### config.mk
export PLATFORM = ihp-sg13g2
export DESIGN_NAME = truth_table_probe_flat
export DESIGN_NICKNAME = d
export VERILOG_FILES = /design/src/rtl/truth_table_probe_if.sv /design/src/rtl/truth_table_probe.sv /design/src/flat_wrapper.sv
export SDC_FILE = /design/constraint.sdc
export NUM_CORES = 1
export LEC_CHECK = 0
export BUFFER_PORTS_ARGS = -buffer_cell sg13g2_buf_2
export CORE_UTILIZATION = 25
export CTS_BUF_LIST = sg13g2_buf_8 sg13g2_buf_16
export DETAILED_ROUTE_END_ITERATION = 10
export PLACE_DENSITY = 0.49
export RECOVER_POWER = 50
export SYNTH_ARGS = -nofsm -noshare
export SYNTH_HDL_FRONTEND = slang
export SYNTH_SLANG_ARGS = --single-unit
### constraint.sdc
create_clock -name clk -period 1.3 [get_ports clk]
set_input_delay 0.13 -clock clk [delete_from_list [all_inputs] [get_ports clk]]
set_output_delay 0.13 -clock clk [all_outputs]
set_load 0.02 [all_outputs]
### src/rtl/truth_table_probe_if.sv
// Bus between a truth-table probe and the requester / function under test.
// master drives requests, dut_out and code_ready; slave is the probe itself.
interface truth_table_probe_if;
    logic       start;
    logic       dut_in1;
    logic       dut_in2;
    logic       dut_in3;
    logic       dut_out;
    logic       busy;
    logic [7:0] code;
    logic       code_valid;
    logic       code_ready;
    logic       unstable;

    modport master (
        output start, dut_out, code_ready,
        input  dut_in1, dut_in2, dut_in3, busy, code, code_valid, unstable
    );

    modport slave (
        input  start, dut_out, code_ready,
        output dut_in1, dut_in2, dut_in3, busy, code, code_valid, unstable
    );
endinterface

### src/rtl/truth_table_probe.sv
// Sweeps all 8 input rows of a 3-input function, majority-votes its output per row
// and returns the reconstructed 8-bit truth table through a valid/ready handshake.
module truth_table_probe #(
    parameter int unsigned SETTLE_CYCLES = 3,
    parameter int unsigned SAMPLES       = 3
) (
    input  logic                clk,
    input  logic                reset,
    truth_table_probe_if.slave  bus
);

    localparam int unsigned CNT_W  = 8;
    localparam int unsigned ONES_W = 4;
    localparam int unsigned ROW_W  = 3;
    localparam int unsigned CODE_W = 8;

    localparam logic [1:0] S_IDLE   = 2'd0;
    localparam logic [1:0] S_SETTLE = 2'd1;
    localparam logic [1:0] S_SAMPLE = 2'd2;
    localparam logic [1:0] S_HOLD   = 2'd3;

    localparam logic [CNT_W-1:0]  SETTLE_LAST = CNT_W'(SETTLE_CYCLES - 1);
    localparam logic [CNT_W-1:0]  SAMPLE_LAST = CNT_W'(SAMPLES - 1);
    localparam logic [ONES_W-1:0] ONES_HALF   = ONES_W'(SAMPLES / 2);
    localparam logic [ONES_W-1:0] ONES_ALL    = ONES_W'(SAMPLES);
    localparam logic [ROW_W-1:0]  ROW_LAST    = 3'd7;

    logic [1:0]        r_state,      w_state_nxt;
    logic [ROW_W-1:0]  r_row,        w_row_nxt;
    logic [CNT_W-1:0]  r_cnt,        w_cnt_nxt;
    logic [ONES_W-1:0] r_ones,       w_ones_nxt;
    logic [CODE_W-1:0] r_code,       w_code_nxt;
    logic              r_unstable,   w_unstable_nxt;
    logic              r_code_valid, w_code_valid_nxt;
    logic              r_busy,       w_busy_nxt;
    logic [ROW_W-1:0]  r_dut_in,     w_dut_in_nxt;
    logic [1:0]        r_rst_sync;

    logic              w_start;
    logic [ONES_W-1:0] w_ones_tot;

    // Start is blocked until reset release has passed through two flops.
    assign w_start    = bus.start & ~r_rst_sync[1];
    assign w_ones_tot = r_ones + ONES_W'(bus.dut_out);

    always_ff @(posedge clk or posedge reset) begin
        if (reset) begin
            r_rst_sync <= 2'b11;
        end else begin
            r_rst_sync <= {r_rst_sync[0], 1'b0};
        end
    end

    always_ff @(posedge clk or posedge reset) begin
        if (reset) begin
            r_state      <= S_IDLE;
            r_row        <= '0;
            r_cnt        <= '0;
            r_ones       <= '0;
            r_code       <= '0;
            r_unstable   <= 1'b0;
            r_code_valid <= 1'b0;
            r_busy       <= 1'b0;
            r_dut_in     <= '0;
        end else begin
            r_state      <= w_state_nxt;
            r_row        <= w_row_nxt;
            r_cnt        <= w_cnt_nxt;
            r_ones       <= w_ones_nxt;
            r_code       <= w_code_nxt;
            r_unstable   <= w_unstable_nxt;
            r_code_valid <= w_code_valid_nxt;
            r_busy       <= w_busy_nxt;
            r_dut_in     <= w_dut_in_nxt;
        end
    end

    always_comb begin
        w_state_nxt      = r_state;
        w_row_nxt        = r_row;
        w_cnt_nxt        = r_cnt;
        w_ones_nxt       = r_ones;
        w_code_nxt       = r_code;
        w_unstable_nxt   = r_unstable;
        w_code_valid_nxt = r_code_valid;
        w_busy_nxt       = r_busy;

        case (r_state)
            S_IDLE: begin
                if (w_start) begin
                    w_state_nxt    = S_SETTLE;
                    w_row_nxt      = '0;
                    w_cnt_nxt      = '0;
                    w_ones_nxt     = '0;
                    w_code_nxt     = '0;
                    w_unstable_nxt = 1'b0;
                    w_busy_nxt     = 1'b1;
                end
            end
            S_SETTLE: begin
                if (r_cnt == SETTLE_LAST) begin
                    w_state_nxt = S_SAMPLE;
                    w_cnt_nxt   = '0;
                end else begin
                    w_cnt_nxt = r_cnt + 8'd1;
                end
            end
            S_SAMPLE: begin
                w_ones_nxt = w_ones_tot;
                if (r_cnt == SAMPLE_LAST) begin
                    w_code_nxt[3'd7 - r_row] = (w_ones_tot > ONES_HALF);
                    if ((w_ones_tot != '0) && (w_ones_tot != ONES_ALL)) begin
                        w_unstable_nxt = 1'b1;
                    end
                    w_ones_nxt = '0;
                    w_cnt_nxt  = '0;
                    if (r_row == ROW_LAST) begin
                        w_state_nxt      = S_HOLD;
                        w_code_valid_nxt = 1'b1;
                        w_busy_nxt       = 1'b0;
                    end else begin
                        w_row_nxt   = r_row + 3'd1;
                        w_state_nxt = S_SETTLE;
                    end
                end else begin
                    w_cnt_nxt = r_cnt + 8'd1;
                end
            end
            S_HOLD: begin
                // Handshake and a new request on the same edge chain without an IDLE cycle.
                if (bus.code_ready) begin
                    w_code_valid_nxt = 1'b0;
                    if (w_start) begin
                        w_state_nxt    = S_SETTLE;
                        w_row_nxt      = '0;
                        w_cnt_nxt      = '0;
                        w_ones_nxt     = '0;
                        w_code_nxt     = '0;
                        w_unstable_nxt = 1'b0;
                        w_busy_nxt     = 1'b1;
                    end else begin
                        w_state_nxt = S_IDLE;
                    end
                end
            end
            default: begin
                w_state_nxt = S_IDLE;
            end
        endcase

        w_dut_in_nxt = ((w_state_nxt == S_SETTLE) || (w_state_nxt == S_SAMPLE)) ? w_row_nxt : '0;
    end

    assign bus.dut_in1    = r_dut_in[2];
    assign bus.dut_in2    = r_dut_in[1];
    assign bus.dut_in3    = r_dut_in[0];
    assign bus.busy       = r_busy;
    assign bus.code       = r_code;
    assign bus.code_valid = r_code_valid;
    assign bus.unstable   = r_unstable;

endmodule

### src/flat_wrapper.sv
// flat-port wrapper written by rule: the top's interface ports become plain ports
module truth_table_probe_flat 
#(
    parameter int unsigned SETTLE_CYCLES = 3,
    parameter int unsigned SAMPLES       = 3
)
  (clk, reset, bus_start, bus_dut_out, bus_code_ready, bus_dut_in1, bus_dut_in2, bus_dut_in3, bus_busy, bus_code, bus_code_valid, bus_unstable);
  truth_table_probe_if bus_i ();
  input  logic clk;
  input  logic reset;
  input wire logic [$bits(bus_i.start)-1:0] bus_start;
  input wire logic [$bits(bus_i.dut_out)-1:0] bus_dut_out;
  input wire logic [$bits(bus_i.code_ready)-1:0] bus_code_ready;
  output wire logic [$bits(bus_i.dut_in1)-1:0] bus_dut_in1;
  output wire logic [$bits(bus_i.dut_in2)-1:0] bus_dut_in2;
  output wire logic [$bits(bus_i.dut_in3)-1:0] bus_dut_in3;
  output wire logic [$bits(bus_i.busy)-1:0] bus_busy;
  output wire logic [$bits(bus_i.code)-1:0] bus_code;
  output wire logic [$bits(bus_i.code_valid)-1:0] bus_code_valid;
  output wire logic [$bits(bus_i.unstable)-1:0] bus_unstable;
  assign bus_i.start = bus_start;
  assign bus_i.dut_out = bus_dut_out;
  assign bus_i.code_ready = bus_code_ready;
  assign bus_dut_in1 = bus_i.dut_in1;
  assign bus_dut_in2 = bus_i.dut_in2;
  assign bus_dut_in3 = bus_i.dut_in3;
  assign bus_busy = bus_i.busy;
  assign bus_code = bus_i.code;
  assign bus_code_valid = bus_i.code_valid;
  assign bus_unstable = bus_i.unstable;
  truth_table_probe #(.SETTLE_CYCLES(SETTLE_CYCLES), .SAMPLES(SAMPLES)) u_core (.clk(clk), .reset(reset), .bus(bus_i));
endmodule
==> flow_metrics.env, run 1 <==
export IMPL_wl_metal3_um=2740
export IMPL_clock_latency_ns=0.17
export IMPL_cts_root_buf="buf_8"
export IMPL_synthTopCellsByArea="dfrbpq_1, nand3_1, o21ai_1, nor2_1, a21oi_1"
export IMPL_grt_ovfl_total=0
export IMPL_clock_path_buffers=2
export IMPL_h_tree_depth=3
export IMPL_hold_buffers=0
export IMPL_antenna_cells=0
export IMPL_core_area_mm2=0.0123
export IMPL_grt_total_usage_pct=4.03
export IMPL_viasPerCell=5.93
export IMPL_worst_slack_ns=0.0934
export IMPL_max_cap_violations=0
export IMPL_fin_crit_sh_pct=92.8
export IMPL_critPathCaptureType="register"
export IMPL_hold_class="register to register"
export IMPL_start_kind="register"
export IMPL_cp_cell_sequence="or4_1 -> nor4_2 -> buf_2 -> nand3_1 -> buf_2 -> nor2_2 -> mux2_1"
export IMPL_final_cell_area_mm2=0.00373
export IMPL_cp_arrival_ns=1.26
export IMPL_grt_max_degree=9
export IMPL_firstDrtPassIters=4
export IMPL_setup_violations=0
export IMPL_finalNonFillerCells=252
export IMPL_cts_made_buffers=9
export IMPL_ys_ff_latch=33
export IMPL_die_w_um=148
export IMPL_metal2_length_um=3040
export IMPL_cts_num_sinks=33
export IMPL_die_area_mm2=0.0218
export IMPL_drc_errors=0
export IMPL_syn_to_final_growth_pct=17.9
export IMPL_ys_types=26
export IMPL_ir_worst_vdd_uv=9090
export IMPL_mostFrequentLayoutCells="buf_1, dfrbpq_1, nor2_1"
export IMPL_die_h_um=148
export IMPL_total_power_mw=3.32
export IMPL_top_layer="Metal4"
export IMPL_layout_commonest_cell="buf_1"
export IMPL_p_per_area_mw_per_mm2=891
export IMPL_holdWs_ns=0.193
export IMPL_nets=252
export IMPL_hold_viol=0
export IMPL_rsz0062_at_grt="yes"
export IMPL_boundaryPins=19
export IMPL_syn_inst=196
export IMPL_vias=1495
export IMPL_drt_iter0_markers=61
export IMPL_cp_required_ns=1.35
export IMPL_gp_congestion=0.453
export IMPL_postLayoutCoreUtil_pct=30.4
export IMPL_yosysSeqAreaShare_pct=51.1
export IMPL_placed_cells=234
export IMPL_crit_fanout=5
export IMPL_antenna_found_initial=0
export IMPL_portBuffers=18
export IMPL_post_dp_cell_area_mm2=0.00349
export IMPL_finalSetupTns_ns=0
export IMPL_preCtsSetupSlack_ns=0.0119
export IMPL_drv_fanout=0
export IMPL_max_slew_margin_pct=90.4
export IMPL_clk_pin_slew_ns=0.03
export IMPL_drv_slew=0
export IMPL_ys_warn_count=1
export IMPL_fin_crit_ns=1.21
export IMPL_leakage_nw=544
export IMPL_syn_area_per_cell_um2=16.1
export IMPL_initial_core_util_pct=25.8
export IMPL_routedWlPerCell_um=23.0
export IMPL_max_freq_mhz=829
export IMPL_clock_skew_final_ns=0.00235
export IMPL_wl_um=5810
export IMPL_tritoncts="built"
export IMPL_synth_nets=201
export IMPL_tightest_slew_ns=0.241
export IMPL_dr_wl_metal4_um=29
export IMPL_ant_nets=0
export IMPL_grt_first_pass_wirelength_um=9630
export IMPL_hpwl_um=4380
export IMPL_crit_type="register to register"
export IMPL_outcome="complete, no violations"
export IMPL_std_cell_rows=29
export IMPL_tap_cell_count=0
export IMPL_slowest_delay_ns=0.21
export IMPL_netlist_area_mm2=0.00316
export IMPL_yosysTopAreaCell="dfrbpq_1"
export IMPL_grt_pass1_vias=1578
export IMPL_critPathSlowestCell="or4_1"
export IMPL_cp_common_cell="buf_2"
export IMPL_layout_drive_gt1_share_pct=10.7
export IMPL_synth_top_area_share_pct=51.1
power by group:
part / switching, mW / total, mW / internal (mW)
logic: 0.456 / 0.768 / 0.311
clock network: 0.305 / 0.829 / 0.523
registers: 0.105 / 1.73 / 1.62
Yosys cell counts:
| master | instances |
|---|---|
| a21o_1 | 5 |
| a21oi_1 | 13 |
| a221oi_1 | 4 |
| a22oi_1 | 3 |
| and2_1 | 7 |
| and3_1 | 4 |
| buf_1 | 5 |
| buf_2 | 4 |
| dfrbpq_1 | 33 |
| inv_1 | 9 |
| inv_2 | 1 |
| mux2_1 | 1 |
| nand2_1 | 12 |
| nand2b_1 | 9 |
| nand3_1 | 18 |
| nand4_1 | 8 |
| nor2_1 | 19 |
| nor2_2 | 2 |
| nor3_1 | 5 |
| nor4_2 | 1 |
| o21ai_1 | 18 |
| or2_1 | 1 |
| or4_1 | 1 |
| tiehi | 1 |
| xnor2_1 | 5 |
| xor2_1 | 7 |
sequential cells by signal, summed over array words and instances (netlist names):
signal / cells
u_core.bus.code_valid: 1
u_core.bus.code: 8
u_core.r_dut_in: 3
u_core.r_rst_sync: 2
u_core.r_cnt: 8
u_core.bus.busy: 1
u_core.r_ones: 4
u_core.bus.unstable: 1
u_core.r_row: 3
u_core.r_state: 2
critical path, delay by kind of cell (launching register included):
family	cells	cell delay (ns)
buffers and inverters	2	0.24
DFF	1	0.18
muxes	1	0.16
and+or+nand+nor	4	0.51
area by class of cell:
cell class / count / area [µm²]
flip-flops and latches: 33 / 1620
tie cells: 1 / 7.26
repair buffers: 49 / 385
inverters: 10 / 56.2
multi-input cells: 143 / 1420
clock inverters: 7 / 38.1
clock buffers: 9 / 212
fillers: 837 / 8530
worst paths after layout:
| path | startpoint | end | slack, ns | depth (start not counted) |
|---|---|---|---|---|
| worst min register to register | u_core.r_rst_sync[0]$_DFF_PP1_ | u_core.r_rst_sync[1]$_DFF_PP1_ | 0.19 | 0 |
| worst min-delay path | u_core.r_rst_sync[0]$_DFF_PP1_ | u_core.r_rst_sync[1]$_DFF_PP1_ | 0.19 | 0 |
| worst max register to register | u_core.r_cnt[4]$_DFFE_PP0P_ | u_core.bus.code[0]$_DFFE_PP0P_ | 0.09 | 7 |
| min in group asynchronous | reset | u_core.r_state[0]$_DFF_PP0_ | 0.33 | 2 |
| max in group asynchronous | reset | u_core.r_ones[0]$_DFFE_PP0P_ | 0.44 | 4 |
| worst max-delay path | u_core.r_cnt[4]$_DFFE_PP0P_ | u_core.bus.code[0]$_DFFE_PP0P_ | 0.09 | 7 |
routing by layer:
metal / vias up / global-route usage, %
Metal1: 820 / -
Metal2: 669 / 9.69
Metal3: 6 / 6.75
Metal4: 0 / 0
Metal5: - / 0
timing repair:
| item | in CTS | in global routing |
|---|---|---|
| endpoints found under the hold margin | 0 | 0 |
| endpoints found under the setup margin | 0 | 8 |
| setup buffers | 0 | 2 |
| gates resized for setup | 0 | 5 |
cell families after synthesis:
group,Yosys count,share of synthesized area (%)
AOI/OAI and AO/OA,43,13.8
xor gates and xnor gates,12,5.50
buffers and inverters,19,4.07
DFF,33,51.1
muxes,1,0.573
other,1,0.229
and+or+nand+nor,87,24.8
No activity file was read; power rests on OpenSTA's default activity.
==> inputs of run 2 (changes only) <==
--- a/config.mk
+++ b/config.mk
@@ -13,2 +13,3 @@
 export RECOVER_POWER = 50
+export REMOVE_ABC_BUFFERS = 1
 export SYNTH_ARGS = -nofsm -noshare
==> constraint.sdc (replaced) <==
create_clock -name clk -period 1.3 [get_ports clk]
set_input_delay 0.26 -clock clk [delete_from_list [all_inputs] [get_ports clk]]
set_output_delay 0.26 -clock clk [all_outputs]
set_load 0.02 [all_outputs]
==> run 2 against run 1 <==
Net effect:
- maximum frequency is 3.6% lower
- utilization is 0.15 points higher
- count of clock-buffer cells in the layout stayed put
- cell area is 0.49% higher
- via count is 0.20% lower
- largest power group unchanged
- highest routed layer unchanged
==> flow_metrics.env, run 2 (same netlist as run 1, synthesis figures left out) <==
export IMPL_outcome="complete, no violations"
export IMPL_grt_ovfl_total=0
export IMPL_clock_latency_ns=0.17
export IMPL_cp_required_ns=1.32
export IMPL_cts_root_buf="buf_8"
export IMPL_cell_internal_pwr_mw=2.46
export IMPL_multi_input_area_mm2=0.00141
export IMPL_portBuffers=18
export IMPL_cp_top_family="simple AND/OR/NAND/NOR gates"
export IMPL_gp_congestion=0.446
export IMPL_tightest_slew_ns=0.216
export IMPL_syn_to_final_growth_pct=18.5
export IMPL_clk_pin_slew_ns=0.03
export IMPL_crit_fanout=6
export IMPL_hold_buffers=0
export IMPL_switching_share_pct=26.2
export IMPL_hold_viol=0
export IMPL_max_cap_violations=0
export IMPL_rsz0062_at_grt="yes"
export IMPL_hold_class="register to register"
export IMPL_core_area_mm2=0.0123
export IMPL_mostFrequentLayoutCells="buf_1, dfrbpq_1, nor2_1, buf_2"
export IMPL_layout_commonest_cell="buf_1"
export IMPL_start_kind="register"
export IMPL_fin_crit_ns=1.25
export IMPL_leakage_nw=541
export IMPL_max_freq_mhz=799
export IMPL_firstDrtPassIters=4
export IMPL_finalNonFillerCells=254
export IMPL_h_tree_depth=3
export IMPL_grt_pass1_vias=1574
export IMPL_grt_first_pass_wirelength_um=9340
export IMPL_fill_cells=853
export IMPL_grt_total_usage_pct=3.92
export IMPL_clock_skew_final_ns=0.00285
export IMPL_critPathCaptureType="register"
export IMPL_std_cell_rows=29
export IMPL_p_sw_mw=0.872
export IMPL_cts_num_sinks=33
export IMPL_ant_nets=0
export IMPL_drv_slew=0
export IMPL_seq_area_mm2=0.00162
export IMPL_max_slew_margin_pct=91.4
export IMPL_hold_path_depth=0
export IMPL_cts_made_buffers=9
export IMPL_boundaryPins=19
export IMPL_hold_start="u_core.r_rst_sync[0]$_DFF_PP1_"
export IMPL_initial_core_util_pct=25.8
export IMPL_hpwl_um=4290
export IMPL_antenna_cells=0
export IMPL_critPathSlowestCell="or4_1"
export IMPL_p_per_area_mw_per_mm2=888
export IMPL_die_h_um=148
export IMPL_combPwrFrac_pct=22.8
export IMPL_r2r_start="u_core.r_cnt[4]$_DFFE_PP0P_"
export IMPL_placed_cells=235
export IMPL_critPathBufInv=1
export IMPL_cp_cell_sequence="or4_1 -> nor4_2 -> buf_2 -> and3_1 -> a22oi_1 -> a221oi_1"
export IMPL_die_w_um=148
export IMPL_fin_crit_sh_pct=96.3
export IMPL_grt_max_degree=9
export IMPL_clock_path_buffers=2
export IMPL_reg2reg_slack_ns=0.05
export IMPL_routedWlPerCell_um=22.6
export IMPL_viasPerCell=5.87
export IMPL_hold_path_end="u_core.r_rst_sync[1]$_DFF_PP1_"
export IMPL_tap_cell_count=0
export IMPL_drv_fanout=0
export IMPL_slowest_delay_ns=0.21
export IMPL_tritoncts="built"
export IMPL_vias=1492
export IMPL_wl_um=5740
export IMPL_drt_iter0_markers=80
export IMPL_cp_arrival_ns=1.27
export IMPL_layout_drive_gt1_share_pct=13.4
export IMPL_drc_errors=0
export IMPL_antenna_found_initial=0
export IMPL_ir_worst_vdd_uv=11400
export IMPL_clkPwrFrac_pct=25.1
export IMPL_nets=254
export IMPL_holdWs_ns=0.193
export IMPL_crit_type="register to register"
export IMPL_reg2reg_to="u_core.r_dut_in[2]$_DFF_PP0_"
export IMPL_setup_violations=0
export IMPL_r2r_cells=6
export IMPL_die_area_mm2=0.0218
export IMPL_p_seq_share_pct=52.1
-- run 2: cell count changes in the layout (fill, tap and decap cells not counted), sizes merged --
cell	previous run	this run
buf	58	60
-- run 2: worst max-delay path by stage --
| stage | slack (ns) | end | startpoint | cells past startpoint |
|---|---|---|---|---|
| finish | 0.05 | u_core.r_dut_in[2]$_DFF_PP0_ | u_core.r_cnt[4]$_DFFE_PP0P_ | 6 |
| global route | -0.07 | u_core.r_dut_in[2]$_DFF_PP0_ | u_core.r_cnt[4]$_DFFE_PP0P_ | 6 |
| CTS | 0.009 | u_core.r_dut_in[2]$_DFF_PP0_ | u_core.r_cnt[5]$_DFFE_PP0P_ | 6 |
| detailed placement | 0.03 | u_core.r_dut_in[2]$_DFF_PP0_ | u_core.r_cnt[5]$_DFFE_PP0P_ | 6 |
| global placement | 0.03 | u_core.r_dut_in[2]$_DFF_PP0_ | u_core.r_cnt[5]$_DFFE_PP0P_ | 6 |
| floorplan | -0.30 | u_core.bus.code[0]$_DFFE_PP0P_ | u_core.r_cnt[4]$_DFFE_PP0P_ | 5 |
-- run 2: metal layers --
metal   GRT usage [%]  wire [µm]
Metal5              0          0
Metal4              0         15
Metal3           6.64       2670
Metal2           9.33       3060
-- run 2: through the flow --
| step | TNS, ns | power [mW] | setup WS (ns) | instance area (µm²) | utilization [%] |
|---|---|---|---|---|---|
| finish | 0 | 3.33 | 0.0486 | 3750 | 30.6 |
| global route | -0.182 | 3.53 | -0.0667 | 3750 | 30.6 |
| CTS | 0 | 3.35 | 0.00865 | 3740 | 30.5 |
| detailed placement | 0 | 2.50 | 0.0262 | 3490 | 28.5 |
| global placement | 0 | 2.51 | 0.0275 | 3490 | 28.5 |
| floorplan | -2.23 | 2.22 | -0.301 | 3090 | - |
-- run 2: repair_timing --
| action | in CTS | in global routing |
|---|---|---|
| setup endpoints to repair | 0 | 13 |
| endpoints found under the hold margin | 0 | 0 |
| resized for setup | 0 | 4 |
| setup buffers | 0 | 3 |
-- run 2: area by class of cell --
type,instances,area share (%)
multi-input cells,143,37.6
tie cells,1,0.194
clock buffers,9,5.66
flip-flops and latches,33,43.2
inverters,10,1.50
repair buffers,51,10.8
clock inverters,7,1.02
-- run 2: worst reg2reg max path: cells and delay by family, from the launching register on --
kind / cells / stage delay [ns]
AOI/OAI and AO/OA: 2 / 0.20
buffers and inverters: 1 / 0.16
DFF: 1 / 0.18
and+or+nand+nor: 3 / 0.56
-- run 2: power groups by stage --
stage / Sequential (mW) / Combinational, mW / Clock [mW]
4_1_cts: 1.73 / 0.763 / 0.854
3_5_place_dp: 1.74 / 0.760 / 0
5_1_grt: 1.76 / 0.867 / 0.907
6_report: 1.74 / 0.759 / 0.835
3_3_place_gp: 1.75 / 0.761 / 0
2_1_floorplan: 1.78 / 0.445 / 0
==> inputs of run 3 (changes only) <==
Settings changed: CAP_MARGIN set to 20, CORE_MARGIN set to 24.
==> run 3 against run 2 <==
Net effect:
- sequential share of layout area decreased by 0.46 points
- count of clock-buffer cells in the layout unchanged
- first-iteration DRC count up 57%
- sequential power barely moved
- maximum frequency fell by 1.3%
- clock power about the same
- non-clock buffer count rose by 5
- worst hold slack lost 0.0015 ns
- critical path depth unchanged
- critical endpoint unchanged
==> flow_metrics.env, run 3 (same netlist as run 1, synthesis figures left out) <==
export IMPL_critPathCaptureType="register"
export IMPL_cp_required_ns=1.31
export IMPL_boundaryPins=19
export IMPL_postLayoutCoreUtil_pct=30.8
export IMPL_clock_skew_final_ns=0.00546
export IMPL_reg2reg_to="u_core.r_dut_in[2]$_DFF_PP0_"
export IMPL_grt_pass1_vias=1585
export IMPL_start_kind="register"
export IMPL_fill_cells=845
export IMPL_antenna_cells=0
export IMPL_core_area_mm2=0.0123
export IMPL_r2r_cells=6
export IMPL_ant_nets=0
export IMPL_rsz0062_at_grt="yes"
export IMPL_seq_area_mm2=0.00162
export IMPL_critPathBufInv=1
export IMPL_post_dp_cell_area_mm2=0.00349
export IMPL_antenna_found_initial=0
export IMPL_hpwl_um=4590
export IMPL_grt_max_degree=9
export IMPL_slowest_delay_ns=0.22
export IMPL_hold_class="register to register"
export IMPL_crit_fanout=5
export IMPL_drv_slew=0
export IMPL_cp_cell_sequence="or4_1 -> nor4_2 -> buf_2 -> and3_1 -> a22oi_1 -> a221oi_1"
export IMPL_r2r_start="u_core.r_cnt[5]$_DFFE_PP0P_"
export IMPL_max_freq_mhz=788
export IMPL_grt_first_pass_wirelength_um=10100
export IMPL_initial_core_util_pct=25.7
export IMPL_nets=259
export IMPL_hold_viol=0
export IMPL_clk_pin_slew_ns=0.03
export IMPL_std_cell_rows=29
export IMPL_cp_arrival_ns=1.28
export IMPL_drv_fanout=0
export IMPL_die_w_um=161
export IMPL_h_tree_depth=3
export IMPL_setup_violations=0
export IMPL_drt_iter0_markers=126
export IMPL_ir_worst_vdd_uv=5540
export IMPL_cts_root_buf="buf_8"
export IMPL_hold_start="u_core.r_rst_sync[0]$_DFF_PP1_"
export IMPL_routedWlPerCell_um=24.0
export IMPL_die_area_mm2=0.0258
export IMPL_cts_made_buffers=9
export IMPL_multi_input_area_mm2=0.00142
export IMPL_tap_cell_count=0
export IMPL_outcome="complete, no violations"
export IMPL_leakage_nw=544
export IMPL_p_per_area_mw_per_mm2=894
export IMPL_drc_errors=0
export IMPL_cts_num_sinks=33
export IMPL_clock_path_buffers=2
export IMPL_grt_total_usage_pct=3.56
export IMPL_layout_commonest_cell="buf_1"
export IMPL_tightest_slew_ns=0.231
export IMPL_hold_path_end="u_core.r_rst_sync[1]$_DFF_PP1_"
export IMPL_cp_top_family="simple AND/OR/NAND/NOR gates"
export IMPL_reg2reg_slack_ns=0.03
export IMPL_hold_path_depth=0
export IMPL_portBuffers=18
export IMPL_grt_ovfl_total=0
export IMPL_critPathSlowestCell="or4_1"
export IMPL_firstDrtPassIters=4
export IMPL_fin_crit_ns=1.27
export IMPL_die_h_um=161
export IMPL_clock_latency_ns=0.18
export IMPL_vias=1533
export IMPL_total_power_mw=3.39
export IMPL_viasPerCell=5.92
export IMPL_final_cell_area_mm2=0.00379
export IMPL_layout_drive_gt1_share_pct=10.4
export IMPL_mostFrequentLayoutCells="buf_1, dfrbpq_1, nor2_1, nand3_1, o21ai_1"
export IMPL_max_slew_margin_pct=90.8
export IMPL_tritoncts="built"
export IMPL_gp_congestion=0.476
export IMPL_wl_um=6210
export IMPL_crit_type="register to register"
export IMPL_max_cap_violations=0
export IMPL_syn_to_final_growth_pct=19.8
export IMPL_fin_crit_sh_pct=97.6
[run 3: cell types whose count changed in the layout (fill, tap and decap cells not counted), sizes merged]
cell | previous run | this run
buf | 60 | 65
[run 3: power by group]
| group | total, mW | internal, mW | switching (mW) |
|---|---|---|---|
| Clock | 0.837 | 0.523 | 0.313 |
| Sequential | 1.73 | 1.62 | 0.108 |
| Combinational | 0.819 | 0.339 | 0.480 |
[run 3: area by class of cell]
class                   count  share of cell area (%)
multi-input cells         143                    37.3
tie cells                   1                   0.191
clock inverters             7                    1.01
flip-flops and latches     33                    42.7
inverters                  10                    1.48
repair buffers             56                    11.6
clock buffers               9                    5.60
[run 3: layer usage]
metal | global-route usage, % | vias up | wire length (µm)
Metal1 | - | 832 | -
Metal5 | 0 | - | 0
Metal3 | 5.56 | 35 | 2770
Metal4 | 0 | 0 | 139
Metal2 | 9.09 | 666 | 3310
[run 3: worst max path at each step]
stage,start,endpoint,slack (ns),depth (start not counted)
2_1_floorplan,u_core.r_cnt[4]$_DFFE_PP0P_,u_core.bus.code[0]$_DFFE_PP0P_,-0.30,5
3_3_place_gp,u_core.r_cnt[5]$_DFFE_PP0P_,u_core.r_dut_in[2]$_DFF_PP0_,-0.02,6
3_5_place_dp,u_core.r_cnt[5]$_DFFE_PP0P_,u_core.r_dut_in[2]$_DFF_PP0_,-0.03,6
4_1_cts,u_core.r_cnt[6]$_DFFE_PP0P_,u_core.r_dut_in[2]$_DFF_PP0_,0.03,6
5_1_grt,u_core.r_cnt[4]$_DFFE_PP0P_,u_core.r_dut_in[2]$_DFF_PP0_,-0.07,6
6_report,u_core.r_cnt[5]$_DFFE_PP0P_,u_core.r_dut_in[2]$_DFF_PP0_,0.03,6
[run 3: timing repair]
item / 4_1_cts / 5_1_grt
pin swaps: 0 / 5
setup buffers: 3 / 5
resized for setup: 1 / 6
hold buffers: 0 / 0
endpoints found under the setup margin: 1 / 11
[run 3: metrics by stage]
stage	hold slack (ns)	setup TNS (ns)	worst slack (ns)	std cells
after floorplan	0.184	-2.23	-0.301	187
after global placement	0.185	-0.0226	-0.0226	235
after detailed placement	0.184	-0.0269	-0.0269	235
after CTS	0.192	0	0.0336	254
after global routing	0.194	-0.325	-0.0658	259
final	0.191	0	0.0317	259
